--- src/rtl/zx_nmi_pkg.sv ---
// zx_nmi_pkg: shared NMI controller types, default sizing and source indices.
package zx_nmi_pkg;
    typedef enum logic [1:0] {IDLE, PULSE, HOLD, CLEARING} state_t;
    localparam int NSRC_DEF      = 4;
    localparam int PULSE_LEN_DEF = 16;
    localparam int CLR_RFSH_DEF  = 3;
    localparam int SRC_SPI = 0;
    localparam int SRC_BTN = 1;
    localparam int SRC_BRK = 2;
    localparam int SRC_EXT = 3;
endpackage

--- src/rtl/znmi_multi_if.sv ---
// znmi_multi_if: Z80-side request/handshake bundle of the multi-source NMI controller.
interface znmi_multi_if #(parameter int NSRC = 4, parameter int SRCW = 3);
    logic            zpos, int_start, clr_nmi, rfsh_n;
    logic [NSRC-1:0] req, req_en, pend;
    logic            in_nmi, gen_nmi;
    logic [SRCW-1:0] nmi_src;
    modport master(output zpos, int_start, req, req_en, clr_nmi, rfsh_n,
                   input pend, in_nmi, gen_nmi, nmi_src);
    modport slave(input zpos, int_start, req, req_en, clr_nmi, rfsh_n,
                  output pend, in_nmi, gen_nmi, nmi_src);
endinterface

--- src/rtl/nmi_prio_enc.sv ---
// nmi_prio_enc: lowest-index-wins priority encoder.
module nmi_prio_enc #(parameter int N = 4, parameter int W = 3) (
    input  logic [N-1:0] vec_i,
    output logic         any_o,
    output logic [W-1:0] idx_o
);
    assign any_o = |vec_i;
    always_comb begin
        idx_o = '0;
        for (int i = N - 1; i >= 0; i--) if (vec_i[i]) idx_o = W'(i);
    end
endmodule

--- src/rtl/znmi_multi.sv ---
// znmi_multi: multi-source edge-triggered NMI controller with fixed-priority accept,
// programmable pulse length and refresh-counted handler exit.
module znmi_multi import zx_nmi_pkg::*; #(
    parameter int NSRC      = NSRC_DEF,
    parameter int PULSE_LEN = PULSE_LEN_DEF,
    parameter int CLR_RFSH  = CLR_RFSH_DEF,
    parameter int SRCW      = 3
) (
    input logic fclk,
    input logic rst_n,
    znmi_multi_if.slave bus
);
    state_t          state_q, state_d;
    logic [NSRC-1:0] req_r_q, pend_q, pend_d, fall, elig, clr_mask;
    logic [7:0]      pcnt_q, pcnt_d;
    logic [3:0]      rcnt_q, rcnt_d;
    logic            gen_q, gen_d, any, accept, rfsh;
    logic [SRCW-1:0] src_q, src_d, win;
    nmi_prio_enc #(.N(NSRC), .W(SRCW)) u_enc (.vec_i(elig), .any_o(any), .idx_o(win));
    assign fall     = req_r_q & ~bus.req;
    assign elig     = pend_q & bus.req_en;
    assign accept   = state_q == IDLE && bus.int_start && any;
    assign clr_mask = accept ? NSRC'(1) << win : '0;
    // a fresh fall on the accepted source re-arms it rather than being lost
    assign pend_d   = ((pend_q & ~clr_mask) | fall) & bus.req_en;
    assign rfsh     = bus.zpos && !bus.rfsh_n;
    assign bus.pend    = pend_q;
    assign bus.gen_nmi = gen_q;
    assign bus.in_nmi  = state_q != IDLE;
    assign bus.nmi_src = src_q;
    always_comb begin
        state_d = state_q;
        pcnt_d  = pcnt_q;
        rcnt_d  = rcnt_q;
        gen_d   = gen_q;
        src_d   = src_q;
        if (gen_q) begin
            gen_d  = pcnt_q != 0;
            pcnt_d = pcnt_q != 0 ? pcnt_q - 8'd1 : pcnt_q;
        end
        case (state_q)
            IDLE: if (accept) begin
                state_d = PULSE;
                src_d   = win;
                gen_d   = 1'b1;
                pcnt_d  = 8'(PULSE_LEN - 1);
            end
            PULSE: begin
                state_d = bus.clr_nmi ? CLEARING : pcnt_q == 0 ? HOLD : PULSE;
                rcnt_d  = bus.clr_nmi ? 4'(CLR_RFSH) : rcnt_q;
            end
            HOLD: begin
                state_d = bus.clr_nmi ? CLEARING : HOLD;
                rcnt_d  = bus.clr_nmi ? 4'(CLR_RFSH) : rcnt_q;
            end
            CLEARING: begin
                // the pulse may still be running here; exit only once it is done
                rcnt_d  = bus.clr_nmi ? 4'(CLR_RFSH) : rfsh && rcnt_q != 0 ? rcnt_q - 4'd1 : rcnt_q;
                state_d = !bus.clr_nmi && rcnt_q == 0 && !gen_q ? IDLE : CLEARING;
            end
            default: state_d = IDLE;
        endcase
    end
    always_ff @(posedge fclk or negedge rst_n) begin
        if (!rst_n) begin
            state_q <= IDLE;
            req_r_q <= '0;
            pend_q  <= '0;
            pcnt_q  <= '0;
            rcnt_q  <= '0;
            gen_q   <= 1'b0;
            src_q   <= '0;
        end else begin
            state_q <= state_d;
            req_r_q <= bus.req;
            pend_q  <= pend_d;
            pcnt_q  <= pcnt_d;
            rcnt_q  <= rcnt_d;
            gen_q   <= gen_d;
            src_q   <= src_d;
        end
    end
endmodule

--- src/flat_wrapper.sv ---
// flat-port wrapper written by rule: the top's interface ports become plain ports
module znmi_multi_flat import zx_nmi_pkg::*;
#(
    parameter int NSRC      = NSRC_DEF,
    parameter int PULSE_LEN = PULSE_LEN_DEF,
    parameter int CLR_RFSH  = CLR_RFSH_DEF,
    parameter int SRCW      = 3
)
  (fclk, rst_n, bus_zpos, bus_int_start, bus_req, bus_req_en, bus_clr_nmi, bus_rfsh_n, bus_pend, bus_in_nmi, bus_gen_nmi, bus_nmi_src);
  znmi_multi_if #(.NSRC(NSRC), .SRCW(SRCW)) bus_i ();
  input logic fclk;
  input logic rst_n;
  input wire logic [$bits(bus_i.zpos)-1:0] bus_zpos;
  input wire logic [$bits(bus_i.int_start)-1:0] bus_int_start;
  input wire logic [$bits(bus_i.req)-1:0] bus_req;
  input wire logic [$bits(bus_i.req_en)-1:0] bus_req_en;
  input wire logic [$bits(bus_i.clr_nmi)-1:0] bus_clr_nmi;
  input wire logic [$bits(bus_i.rfsh_n)-1:0] bus_rfsh_n;
  output wire logic [$bits(bus_i.pend)-1:0] bus_pend;
  output wire logic [$bits(bus_i.in_nmi)-1:0] bus_in_nmi;
  output wire logic [$bits(bus_i.gen_nmi)-1:0] bus_gen_nmi;
  output wire logic [$bits(bus_i.nmi_src)-1:0] bus_nmi_src;
  assign bus_i.zpos = bus_zpos;
  assign bus_i.int_start = bus_int_start;
  assign bus_i.req = bus_req;
  assign bus_i.req_en = bus_req_en;
  assign bus_i.clr_nmi = bus_clr_nmi;
  assign bus_i.rfsh_n = bus_rfsh_n;
  assign bus_pend = bus_i.pend;
  assign bus_in_nmi = bus_i.in_nmi;
  assign bus_gen_nmi = bus_i.gen_nmi;
  assign bus_nmi_src = bus_i.nmi_src;
  znmi_multi #(.NSRC(NSRC), .PULSE_LEN(PULSE_LEN), .CLR_RFSH(CLR_RFSH), .SRCW(SRCW)) u_core (.fclk(fclk), .rst_n(rst_n), .bus(bus_i));
endmodule
--- config.mk ---
export PLATFORM = ihp-sg13g2
export DESIGN_NAME = znmi_multi_flat
export DESIGN_NICKNAME = d
export VERILOG_FILES = /design/src/rtl/zx_nmi_pkg.sv /design/src/rtl/znmi_multi_if.sv /design/src/rtl/nmi_prio_enc.sv /design/src/rtl/znmi_multi.sv /design/src/flat_wrapper.sv
export SDC_FILE = /design/constraint.sdc
export NUM_CORES = 1
export LEC_CHECK = 0
export BUFFER_PORTS_ARGS = -buffer_cell sg13g2_buf_2
export CORE_AREA = 35 35 100 103
export DETAILED_ROUTE_END_ITERATION = 12
export DIE_AREA = 0 0 135 138
export PLACE_DENSITY_LB_ADDON = 0.05
export SLEW_MARGIN = 10
export SYNTH_ARGS = -nofsm -noshare
export SYNTH_HDL_FRONTEND = slang
export SYNTH_SLANG_ARGS = --single-unit
--- constraint.sdc ---
create_clock -name fclk -period 1.35 [get_ports fclk]
set_clock_uncertainty 0.1 [all_clocks]
set_input_delay 0.135 -clock fclk [delete_from_list [all_inputs] [get_ports fclk]]
set_output_delay 0.135 -clock fclk [all_outputs]
set_load 0.1 [all_outputs]
## After elaboration in Yosys (flattened, before gate mapping)

Cells that the tools add are included.

- Shifts and indexed selects: 1
- $lt $le $gt $ge: 0
- Mux-type cells: 22
- Bitwise operators: 7
- Add/subtract/negate cells: 2
- Reduce and logical (&&, ||, !) cells: 20
- $mul: 0
- Div/mod/pow operators: 0
- Equal/unequal tests: 6

Operators by type and width:

| cell | number |
|---|---|
| 8-bit 2-to-1 mux | 4 |
| 4-bit AND | 4 |
| 4-bit 2-to-1 mux | 4 |
| 2-bit 2-to-1 mux | 5 |
| 3-bit 2-to-1 mux | 3 |
| 8-bit logical NOT | 1 |
| 4-bit inverter | 2 |
| 2-bit case mux with 4 select lines | 1 |
| 4-bit case mux with 2 select lines | 1 |
| 8-bit nonzero test | 1 |
| 8-bit by 1-bit subtractor with 8-bit output, second input constant | 1 |
| 1-bit logical AND | 6 |
| 2-bit equality test, second input constant | 2 |
| 4-bit logical NOT | 1 |
| 1-bit 2-to-1 mux | 4 |
| 2-bit by 1-bit inequality test with 1-bit output, second input constant | 2 |
| 4-bit bitwise OR | 1 |
| 2-bit nonzero test | 2 |
| 4-bit nonzero test | 1 |
| 4-bit OR reduction | 1 |
| 1-bit by 3-bit << shifter with 4-bit output, first input constant | 1 |
| 4-bit by 1-bit subtractor with 4-bit output, second input constant | 1 |
| 1-bit logical NOT | 3 |
| 3-bit by 2-bit inequality test with 1-bit output, second input constant | 1 |
| other kinds (5) | 5 |

- Output and inout port bits: 9
- ROM bits: 0
- Flip-flop bits (word level): 26
- Input bits: 14
- Latch bits: 0
- Bits in writable memories: 0
- Memories: 0

## Longest topological paths before layout

Gate-level depths: netlist (run 1).

- Depth in word-level cells: 11
- Gate-level depth with buffers: 4
- Gate-level depth less buffers: 4

## Hierarchy

From an unflattened synthesis (run 1), not the netlist that was laid out.

- Cell total of the unflattened synthesis: 132
- Area, all modules: 2360.5 µm²

By module, submodules not included:

| module | times used | seq. area each (µm²) | cells an instance | area each (µm²) |
|---|---|---|---|---|
| znmi_multi | 1 | 1273.7 | 124 | 2284.3 |
| nmi_prio_enc | 1 | 0.0 | 8 | 76.2 |

## Worst setup path after synthesis (run 1)

No wires, ideal clock.

- Kind: register to register
- Start: register u_core.pend_q[0] (netlist: u_core.bus.pend[0])
- End: register u_core.src_q[0] (netlist: u_core.bus.nmi_src[0])
- Cell stages (with the launch flop): 5
- Path slack: 0.060 ns
- Arrival time: 1.064 ns
- Setup time: 0.126 ns
- Period minus slack after synthesis: 1.290 ns
- Required time: 1.124 ns
- Path buffers: 0
- Path through: dfrbpq_1 -> a22oi_1 -> nand3_1 -> and2_2 -> mux2_1

- Longest elaborated chain between the ends: 4

Ends and longest elaborated chain:

| element | line | source |
|---|---|---|
| from (decl) | znmi_multi.sv:14 | `logic [NSRC-1:0] req_r_q, pend_q, pend_d, fall, elig, clr_mask;` |
| from (signal assigned) | znmi_multi.sv:76 | `pend_q <= pend_d;` |
| 4-bit AND * | znmi_multi.sv:21 | `assign elig = pend_q & bus.req_en;` |
| 4-bit OR reduction | nmi_prio_enc.sv:7 | `assign any_o = \|vec_i;` |
| 1-bit logical AND | znmi_multi.sv:22 | `assign accept = state_q == IDLE && bus.int_start && any;` |
| 2-bit AND reduction (no source line) | n/a |  |
| to (signal assigned) | znmi_multi.sv:80 | `src_q <= src_d;` |
| to (decl) | znmi_multi.sv:18 | `logic [SRCW-1:0] src_q, src_d, win;` |

Mark *: on every way between the ends. The rest lies on a longest branch, timed or not.
A chain may end at the register's enable or synchronous reset.

## Worst setup path in the final report (run 1)

- Start: input port bus_req_en[0]
- End: register u_core.src_q[0] (netlist: u_core.bus.nmi_src[0])

- Longest elaborated chain between the ends: 4

Ends and longest elaborated chain:

| element | line | source |
|---|---|---|
| from (decl) | flat_wrapper.sv:16 | `input wire logic [$bits(bus_i.req_en)-1:0] bus_req_en;` |
| 4-bit AND * | znmi_multi.sv:21 |  |
| 4-bit OR reduction | nmi_prio_enc.sv:7 |  |
| 1-bit logical AND | znmi_multi.sv:22 |  |
| 2-bit AND reduction (no source line) | n/a |  |

Marks and branches as above.

==> results of run 1 <==
registers in the layout, indices dropped and copies added (netlist names):
name	cells
u_core.bus.gen_nmi	1
u_core.bus.nmi_src	2
u_core.bus.pend	4
u_core.pcnt_q	8
u_core.rcnt_q	4
u_core.req_r_q	4
u_core.state_q	2
per-stage QoR:
| stage | total power [mW] | util | hold WS [ns] | cells | area, um^2 |
|---|---|---|---|---|---|
| 3_3_place_gp | 1.11 | 0.572 | 0.132 | 152 | 2380 |
| 4_1_cts | 1.36 | 0.618 | 0.0435 | 168 | 2570 |
| 3_5_place_dp | 1.12 | 0.572 | 0.133 | 152 | 2380 |
| 6_report | 1.34 | 0.618 | 0.0503 | 168 | 2570 |
| 5_1_grt | 1.40 | 0.618 | 0.0331 | 168 | 2570 |
| 2_1_floorplan | 1.07 | - | 0.0672 | 127 | 2160 |
layout make-up:
type | instances | area, um^2
multi-input combinational | 90 | 869
sequential | 25 | 1220
clock buffer | 5 | 45.4
clock inverter | 3 | 16.3
fill | 216 | 1590
inverter | 10 | 54.4
tie | 1 | 7.26
timing repair buffer | 34 | 357
critical path, stage by stage:
cell	delay, ns
dlygate4sd3_1	0.36
buf_2	0.10
a22oi_1	0.14
nand3_1	0.19
and2_2	0.17
mux2_1	0.14
worst paths after layout:
| check | from | endpoint | slack [ns] | cells past startpoint |
|---|---|---|---|---|
| worst min-delay path | rst_n | u_core.bus.nmi_src[0]$_DFFE_PN0P_ | 0.05 | 1 |
| max in group asynchronous | rst_n | u_core.req_r_q[2]$_DFF_PN0_ | 0.79 | 2 |
| worst max-delay path | bus_req_en[0] | u_core.bus.nmi_src[0]$_DFFE_PN0P_ | 0.11 | 6 |
| worst max register to register | u_core.pcnt_q[4]$_DFF_PN0_ | u_core.state_q[1]$_DFFE_PN0P_ | 0.23 | 3 |
| min in group fclk | bus_int_start | u_core.state_q[0]$_DFFE_PN0P_ | 0.06 | 3 |
| worst min register to register | u_core.rcnt_q[3]$_DFFE_PN0P_ | u_core.rcnt_q[3]$_DFFE_PN0P_ | 0.19 | 1 |
metal layers:
metal | vias up | GRT usage | routed length (um)
Metal1 | 540 | - | -
Metal2 | 441 | 0.0636 | 2030
Metal3 | 6 | 0.0569 | 1960
Metal4 | 0 | 0 | 13
Metal5 | - | 0 | 0
cells by family after synthesis:
| family | Yosys count | synth area share |
|---|---|---|
| AO/OA/AOI/OAI | 26 | 0.122 |
| buffers and inverters | 11 | 0.0285 |
| flip-flops | 25 | 0.566 |
| multiplexers | 2 | 0.0168 |
| other | 1 | 0.00336 |
| AND/OR/NAND/NOR | 62 | 0.263 |
synth_stat cells (all sizes together):
library cell / instances
dfrbpq: 25
nand2: 16
nor2: 11
o21ai: 11
inv: 10
nand3: 9
a22oi: 6
a21oi: 5
and2: 5
nand2b: 5
nor2b: 5
nor4: 4
a21o: 2
a221oi: 2
mux2: 2
nand4: 2
buf: 1
nand3b: 1
nor3: 1
or2: 1
or3: 1
or4: 1
tielo: 1
power groups by stage:
stage | Sequential [mW] | Combinational (mW) | Clock, mW
2_1_floorplan | 1.03 | 0.0411 | 0
3_3_place_gp | 1.01 | 0.107 | 0
3_5_place_dp | 1.01 | 0.109 | 0
4_1_cts | 0.988 | 0.123 | 0.245
5_1_grt | 0.987 | 0.135 | 0.273
6_report | 0.988 | 0.123 | 0.233
cell usage in the layout (no fill, tap or decap), drive strengths merged, types with 4 or more instances in the layout:
master / count
a21oi: 5
a22oi: 6
and2: 5
buf: 31
dfrbpq: 25
dlygate4sd3: 8
inv: 13
nand2: 16
nand2b: 5
nand3: 9
nor2: 11
nor2b: 5
nor4: 4
o21ai: 11
==> results.yml, run 1 <==
outcome:
  status: "finished, final reports clean"
worst_setup_path:
  endpoint_kind: "flip-flop"
  start_kind: "primary input"
  arrival_ns: 1.24
  critPathKind: "primary input to flip-flop"
  critical_path_peak_fanout: 5
  cp.required_ns: 1.34
sta:
  rsz0062_at_grt: "no"
  final-max-slew-violation-count: 0
  tightest_slew_ns: 0.249
  setup-violations-final: 0
  post-route-period-util: 0.922
  setup-tns-final_ns: 0
  max_freq_mhz: 803
  hold_viol: 0
  drv_fanout: 0
  finalWorstSetupSlack_ns: 0.105
  post-route-min-period_ns: 1.24
  slew-limit-headroom: 0.901
global_routing:
  grt_pass1_wl_um: 6340
  overflow: 0
  grt_pass1_vias: 1081
  grt_usage: 0.0300
  grt_max_degree: 9
  antenna_found_initial: 0
power_and_ir_drop:
  switching_share: 0.177
  p_leak_nw: 113
  p_seq_frac: 0.735
  pwr-share-clk: 0.174
  pwr-share-comb: 0.092
  powerDensity_nw_per_um2: 522
  power_switching_uw: 238
  ir_drop_uv: 5310
  intPower_mw: 1.11
die:
  rows: 17
  die_x_um: 135
  die_h_um: 138
  io_pins: 23
  core_um2: 4160
  dieArea_um2: 18600
  taps: 0
  start_util: 0.519
cts:
  cts_tree: "done"
  cts_made_buffers: 5
  insertion_delay_ns: 0.20
  postCtsSetupBuffers: 0
  clock_sink_count: 25
  path_clk_slew_ns: 0.07
  cts_root_buffer: "buf_2"
  holdBufCountCts: 8
  cts_resized: 0
  cts_buffer_depth: 2
  htree_levels: 2
detailed_routing:
  drtPass1Iterations: 4
  vias_per_cell: 5.88
  wirelength_um: 4000
  drt_iter0_markers: 41
  wl_per_cell_um: 23.8
  drc: 0
  ant_nets: 0
  num_vias: 987
yosys:
  seq_area_frac_synth: 0.566
  synth_largest_area_cell: "dfrbpq_1"
  netlist.area_leader.share: 0.566
  ys_ff_latch: 25
  synth_area_um2: 2160
  ys_warn_count: 1
  syn-num-nets: 141
  ys_types: 26
  avgSynthCellArea_um2: 17.0
  syn-instance-count: 127
  synth.area.top_cells: "dfrbpq_1, nand2_1, o21ai_1"
place:
  port_buffers: 21
  hpwl_um: 3170
  dp_slack_ns: 0.252
  gp_congestion: 0.500
job:
  max_cap_viol_count: 0
layout:
  nNetsFinal: 181
  antenna_cells: 0
  drive_gt1_frac: 0.196
  areaGrowthSynthToFinish_pct: 19.0
min_path:
  min-delay-path-class: "primary input to async pin"
Power figures use the tool's default switching activity.
==> inputs of run 2 (changes only) <==
- CORE_AREA: 35 35 100 103 -> 35 35 98 101
- DIE_AREA: 0 0 135 138 -> 0 0 133 136
- clock period: 1.35 -> 1.6 ns (I/O delays scaled with it)
==> results.yml, run 2 (synthesis results as in run 1) <==
outcome:
  status: "finished, final reports clean"
cts:
  cts_root_buffer: "buf_2"
  path_clk_slew_ns: 0.07
  htree_levels: 2
  insertion_delay_ns: 0.20
  postCtsSetupBuffers: 0
  cts_tree: "done"
  cts_buffer_depth: 2
  cts_made_buffers: 5
  clock_sink_count: 25
worst_setup_path:
  arrival_ns: 1.25
  critical_path_peak_fanout: 5
  cp.required_ns: 1.59
  start_kind: "primary input"
  endpoint_kind: "flip-flop"
  crit_start: "bus_req_en[1]"
  critPathKind: "primary input to flip-flop"
  timing.rr.start: "u_core.state_q[0]$_DFFE_PN0P_"
layout:
  mostFrequentLayoutCells: "buf_2, dfrbpq_1, nand2_1"
  nNetsFinal: 178
  drive_gt1_frac: 0.200
  areaGrowthSynthToFinish_pct: 17.2
  final_common_cell: "buf_2"
  largest_register_ff_count: 8
  fin_util: 0.667
  fillCellCount: 197
  max_flop_register: "u_core.pcnt_q"
  antenna_cells: 0
global_routing:
  overflow: 0
  antenna_found_initial: 0
  grt_usage: 0.0303
  grt_pass1_wl_um: 6110
  grt_pass1_vias: 998
  grt_max_degree: 9
power_and_ir_drop:
  powerDensity_nw_per_um2: 447
  ir_drop_uv: 2870
  p_leak_nw: 90.7
die:
  start_util: 0.569
  rows: 16
  taps: 0
  die_h_um: 136
  core_um2: 3800
  io_pins: 23
  dieArea_um2: 18100
  die_x_um: 133
place:
  gp_congestion: 0.501
  port_buffers: 21
  hpwl_um: 3130
detailed_routing:
  ant_nets: 0
  vias_per_cell: 6.00
  drtPass1Iterations: 4
  drc: 0
  wirelength_um: 4010
  wl_per_cell_um: 24.3
  drt_iter0_markers: 58
  num_vias: 990
sta:
  tightest_slew_ns: 0.251
  slew-limit-headroom: 0.900
  drv_fanout: 0
  max_freq_mhz: 795
  hold_viol: 0
  post-route-period-util: 0.786
  setup-violations-final: 0
  rsz0062_at_grt: "no"
  post-route-min-period_ns: 1.26
  final-max-slew-violation-count: 0
  setup-tns-final_ns: 0
min_path:
  hold_start: "bus_req_en[0]"
  min-delay-path-class: "primary input to flip-flop"
job:
  max_cap_viol_count: 0
## run 2: cell count changes in the layout (fill, tap and decap cells not counted)
cell,delta
buf_1,-1
dlygate4sd3_1,-2
## run 2: power breakdown
part | total, mW | internal [mW] | switching [mW]
combinational | 0.101 | 0.0374 | 0.0634
sequential | 0.833 | 0.825 | 0.00890
clock | 0.198 | 0.0685 | 0.130
## run 2: routing by layer
metal   wire length [um]  GRT usage
Metal5                 0          0
Metal4                44          0
Metal3              1940     0.0543
Metal2              2030     0.0685
## run 2: metrics by stage
step	power (mW)	hold WS, ns	std cells	worst slack [ns]	area [um^2]
2_1_floorplan	0.905	0.0922	127	0.310	2160
3_3_place_gp	0.938	0.157	151	0.535	2380
3_5_place_dp	0.941	0.159	151	0.495	2380
4_1_cts	1.13	0.00357	163	0.447	2500
5_1_grt	1.17	0.00801	165	0.315	2530
6_report	1.13	0.0291	165	0.342	2530
## run 2: layout make-up
cell class / instances / area (um^2) / area share
flip-flops and latches: 25 / 1220 / 0.483
inverters: 10 / 54.4 / 0.0215
clock inverters: 3 / 16.3 / 0.00644
multi-input cells: 90 / 869 / 0.343
clock buffers: 5 / 45.4 / 0.0179
tie cells: 1 / 7.26 / 0.00286
repair buffers: 31 / 318 / 0.125
## run 2: timing repair
| item | CTS | global route |
|---|---|---|
| hold buffers | 4 | 2 |
| resized for setup | 0 | 0 |
| endpoints found under the hold margin | 4 | 2 |
| endpoints found under the setup margin | 0 | 0 |
## run 2: critical path, stage by stage
cell,delay (ns)
dlygate4sd3_1,0.36
buf_2,0.08
a22oi_1,0.13
nand3_1,0.20
and2_2,0.18
mux2_1,0.13
## run 2: final timing paths
kind | to | cells past startpoint | slack (ns)
min reg2reg | u_core.rcnt_q[3]$_DFFE_PN0P_ | 1 | 0.19
max in group asynchronous | u_core.pcnt_q[2]$_DFF_PN0_ | 3 | 0.93
max reg2reg | u_core.bus.nmi_src[0]$_DFFE_PN0P_ | 4 | 0.48
min | u_core.bus.pend[0]$_DFF_PN0_ | 2 | 0.03
min in group asynchronous | u_core.bus.pend[1]$_DFF_PN0_ | 1 | 0.04
max | u_core.bus.nmi_src[0]$_DFFE_PN0P_ | 6 | 0.34
==> inputs of run 3 (changes only) <==
- ABC_AREA: not set -> 1
- CORE_AREA: 35 35 98 101 -> 35 35 101 104
- DIE_AREA: 0 0 133 136 -> 0 0 136 139
- clock period: 1.6 -> 1.2 ns (I/O delays scaled with it)
==> results.yml, run 3 <==
place:
  post_dp_cell_area_um2: 2530
  port_buffers: 21
  dp_slack_ns: 0.200
  gp_congestion: 0.506
  hpwl_um: 3190
layout:
  final_cell_area_um2: 2700
  nNetsFinal: 206
  mostFrequentLayoutCells: "nand2_1, buf_2, inv_1"
  final_common_cell: "nand2_1"
  drive_gt1_frac: 0.233
  antenna_cells: 0
  max_flop_register: "u_core.pcnt_q"
  areaGrowthSynthToFinish_pct: 18.0
  largest_register_ff_count: 8
global_routing:
  grt_pass1_wl_um: 6290
  grt_max_degree: 9
  overflow: 0
  grt_pass1_vias: 1076
  use_metal3: 0.0481
  use_metal2: 0.0714
  antenna_found_initial: 0
  metal4_usage: 0
  grt_usage: 0.0294
  top_usage_layer: "Metal2"
sta:
  rsz0062_at_grt: "no"
  final-max-slew-violation-count: 0
  slew-limit-headroom: 0.908
  setup-violations-final: 0
  finalWorstSetupSlack_ns: 0.0695
  post-route-period-util: 0.942
  tightest_slew_ns: 0.231
  max_freq_mhz: 885
  hold_viol: 0
  post-route-min-period_ns: 1.13
  setup-tns-final_ns: 0
  drv_fanout: 0
worst_setup_path:
  path_common_cell: "nand2_1"
  timing.rr.start: "u_core.rcnt_q[0]$_DFFE_PN0P_"
  path_buf_inv: 2
  crit_path_max_incr_delay_ns: 0.34
  endpoint_kind: "flip-flop"
  worst-path-stages: 9
  reg2reg_depth: 7
  critPathKind: "primary input to flip-flop"
  cp.required_ns: 1.18
  critPathSlowestCell: "dlygate4sd3_1"
  reg2reg_to: "u_core.rcnt_q[3]$_DFFE_PN0P_"
  start_kind: "primary input"
  crit_start: "bus_req_en[2]"
  arrival_ns: 1.11
  critical_path_peak_fanout: 7
  reg2reg_slack_ns: 0.18
  cp-endpoint: "u_core.pcnt_q[4]$_DFF_PN0_"
  critPathTopFamily: "simple AND/OR/NAND/NOR gates"
  crit_chain: "dlygate4sd3_1 > buf_2 > nand2_1 > nand2_1 > nor2_2 > nor2b_2 > nand2_2 > o21ai_1 > nor2_1"
power_and_ir_drop:
  ir_drop_uv: 11900
  power_switching_uw: 725
  p_seq_frac: 0.614
  pwr-share-comb: 0.277
  p_leak_nw: 107
  p_total_mw: 2.49
  intPower_mw: 1.76
  switching_share: 0.292
  powerDensity_nw_per_um2: 921
  pwr-share-clk: 0.109
die:
  die_h_um: 139
  io_pins: 23
  core_um2: 4230
  start_util: 0.542
  dieArea_um2: 18900
  rows: 17
  die_x_um: 136
  taps: 0
detailed_routing:
  vias_per_cell: 5.25
  num_vias: 1014
  metal2_length_um: 2110
  wl_per_cell_um: 20.3
  drt_iter0_markers: 37
  metal4_length_um: 33
  drtPass1Iterations: 4
  dr_wl_metal3_um: 1780
  wirelength_um: 3920
  ant_nets: 0
  drc: 0
cts:
  htree_levels: 2
  insertion_delay_ns: 0.21
  cts_tree: "done"
  path_clk_slew_ns: 0.07
  cts_root_buffer: "buf_2"
  cts_buffer_depth: 2
  cts_made_buffers: 5
  cts_resized: 0
  clock_sink_count: 25
yosys:
  ys_ff_latch: 25
  synth_comb_area_leader: "simple AND/OR/NAND/NOR gates"
  avgSynthCellArea_um2: 15.1
  seq_area_frac_synth: 0.535
  synth_xor_area_frac: 0.0317
  synth_largest_area_cell: "dfrbpq_1"
  netlist.area_leader.share: 0.535
  synth.area.top_cells: "dfrbpq_1, nand2_1, nand3_1"
  synth_area_um2: 2290
  synthSimpleGateAreaFrac: 0.339
  synth_compound_area_frac: 0.0357
  synth_flop_cell: "dfrbpq_1"
  syn-instance-count: 152
  synthMuxAreaShare: 0
  ys_warn_count: 1
  yosys.cell_count.top_type: "nand2_1"
  ys_types: 20
  synth_common_cells: "nand2_1, dfrbpq_1, inv_1"
  syn-num-nets: 166
job:
  max_cap_viol_count: 0
min_path:
  min-delay-path-class: "primary input to flip-flop"
  hold_path_depth: 3
outcome:
  status: "finished, final reports clean"
## run 3: changes by cell type after synthesis, sizes merged, moves of 4 or more
cell and delta:
o21ai -5, nand3 +6, nor3 +5, nor2 +5, inv +10, a22oi -6, and2 -4, nand2 +27
nor4 -4
## run 3: power groups by stage
| stage | registers, mW | clock network (mW) | logic, mW |
|---|---|---|---|
| after CTS | 1.53 | 0.287 | 0.691 |
| after floorplan | 1.66 | 0 | 0.410 |
| final | 1.53 | 0.272 | 0.689 |
| after detailed placement | 1.55 | 0 | 0.671 |
| after global placement | 1.55 | 0 | 0.658 |
| after global routing | 1.54 | 0.319 | 0.753 |
## run 3: area by class of cell
class | count | area, um^2
timing repair buffer | 34 | 348
inverter | 20 | 120
clock inverter | 3 | 16.3
tie | 1 | 7.26
fill | 228 | 1520
multi-input combinational | 105 | 931
sequential | 25 | 1230
clock buffer | 5 | 45.4
## run 3: worst min-delay path by stage
stage / start / end
floorplan: bus_req[0] / u_core.req_r_q[0]$_DFF_PN0_
global placement: bus_req[2] / u_core.req_r_q[2]$_DFF_PN0_
detailed placement: bus_req[2] / u_core.req_r_q[2]$_DFF_PN0_
CTS: bus_req_en[0] / u_core.bus.pend[0]$_DFF_PN0_
global route: rst_n / u_core.pcnt_q[7]$_DFF_PN0_
finish: bus_req_en[0] / u_core.bus.pend[0]$_DFF_PN0_
## run 3: cells by family after synthesis
kind of cell	after synthesis
flip-flops	25
buffers and inverters	21
other	1
XOR/XNOR	5
AO/OA/AOI/OAI	9
AND/OR/NAND/NOR	91
## run 3: worst register-to-register path, stage by stage (launching register included)
cell and delay [ns]:
dfrbpq_1 0.23, nor2_2 0.10, nand3_1 0.14, nand2_1 0.12, nand2_2 0.08, nand2_2 0.06
nand2_1 0.06, nand2_1 0.04
## run 3: what timing repair did
item                      4_1_cts  5_1_grt
hold endpoints to repair        7        0
hold buffers                    7        0
setup buffers                   0        0
## run 3: routing by layer
| layer | vias up | part of all wire |
|---|---|---|
| Metal3 | 5 | 0.45 |
| Metal4 | 0 | 0.0084 |
| Metal1 | 574 | - |
| Metal5 | - | 0 |
| Metal2 | 435 | 0.54 |
## run 3: stage by stage
step            util  hold slack (ns)  instances
3_5_place_dp   0.598            0.119        178
5_1_grt        0.639           0.0150        193
2_1_floorplan      -           0.0522        152
4_1_cts        0.639           0.0124        193
6_report       0.639           0.0173        193
3_3_place_gp   0.598            0.116        178
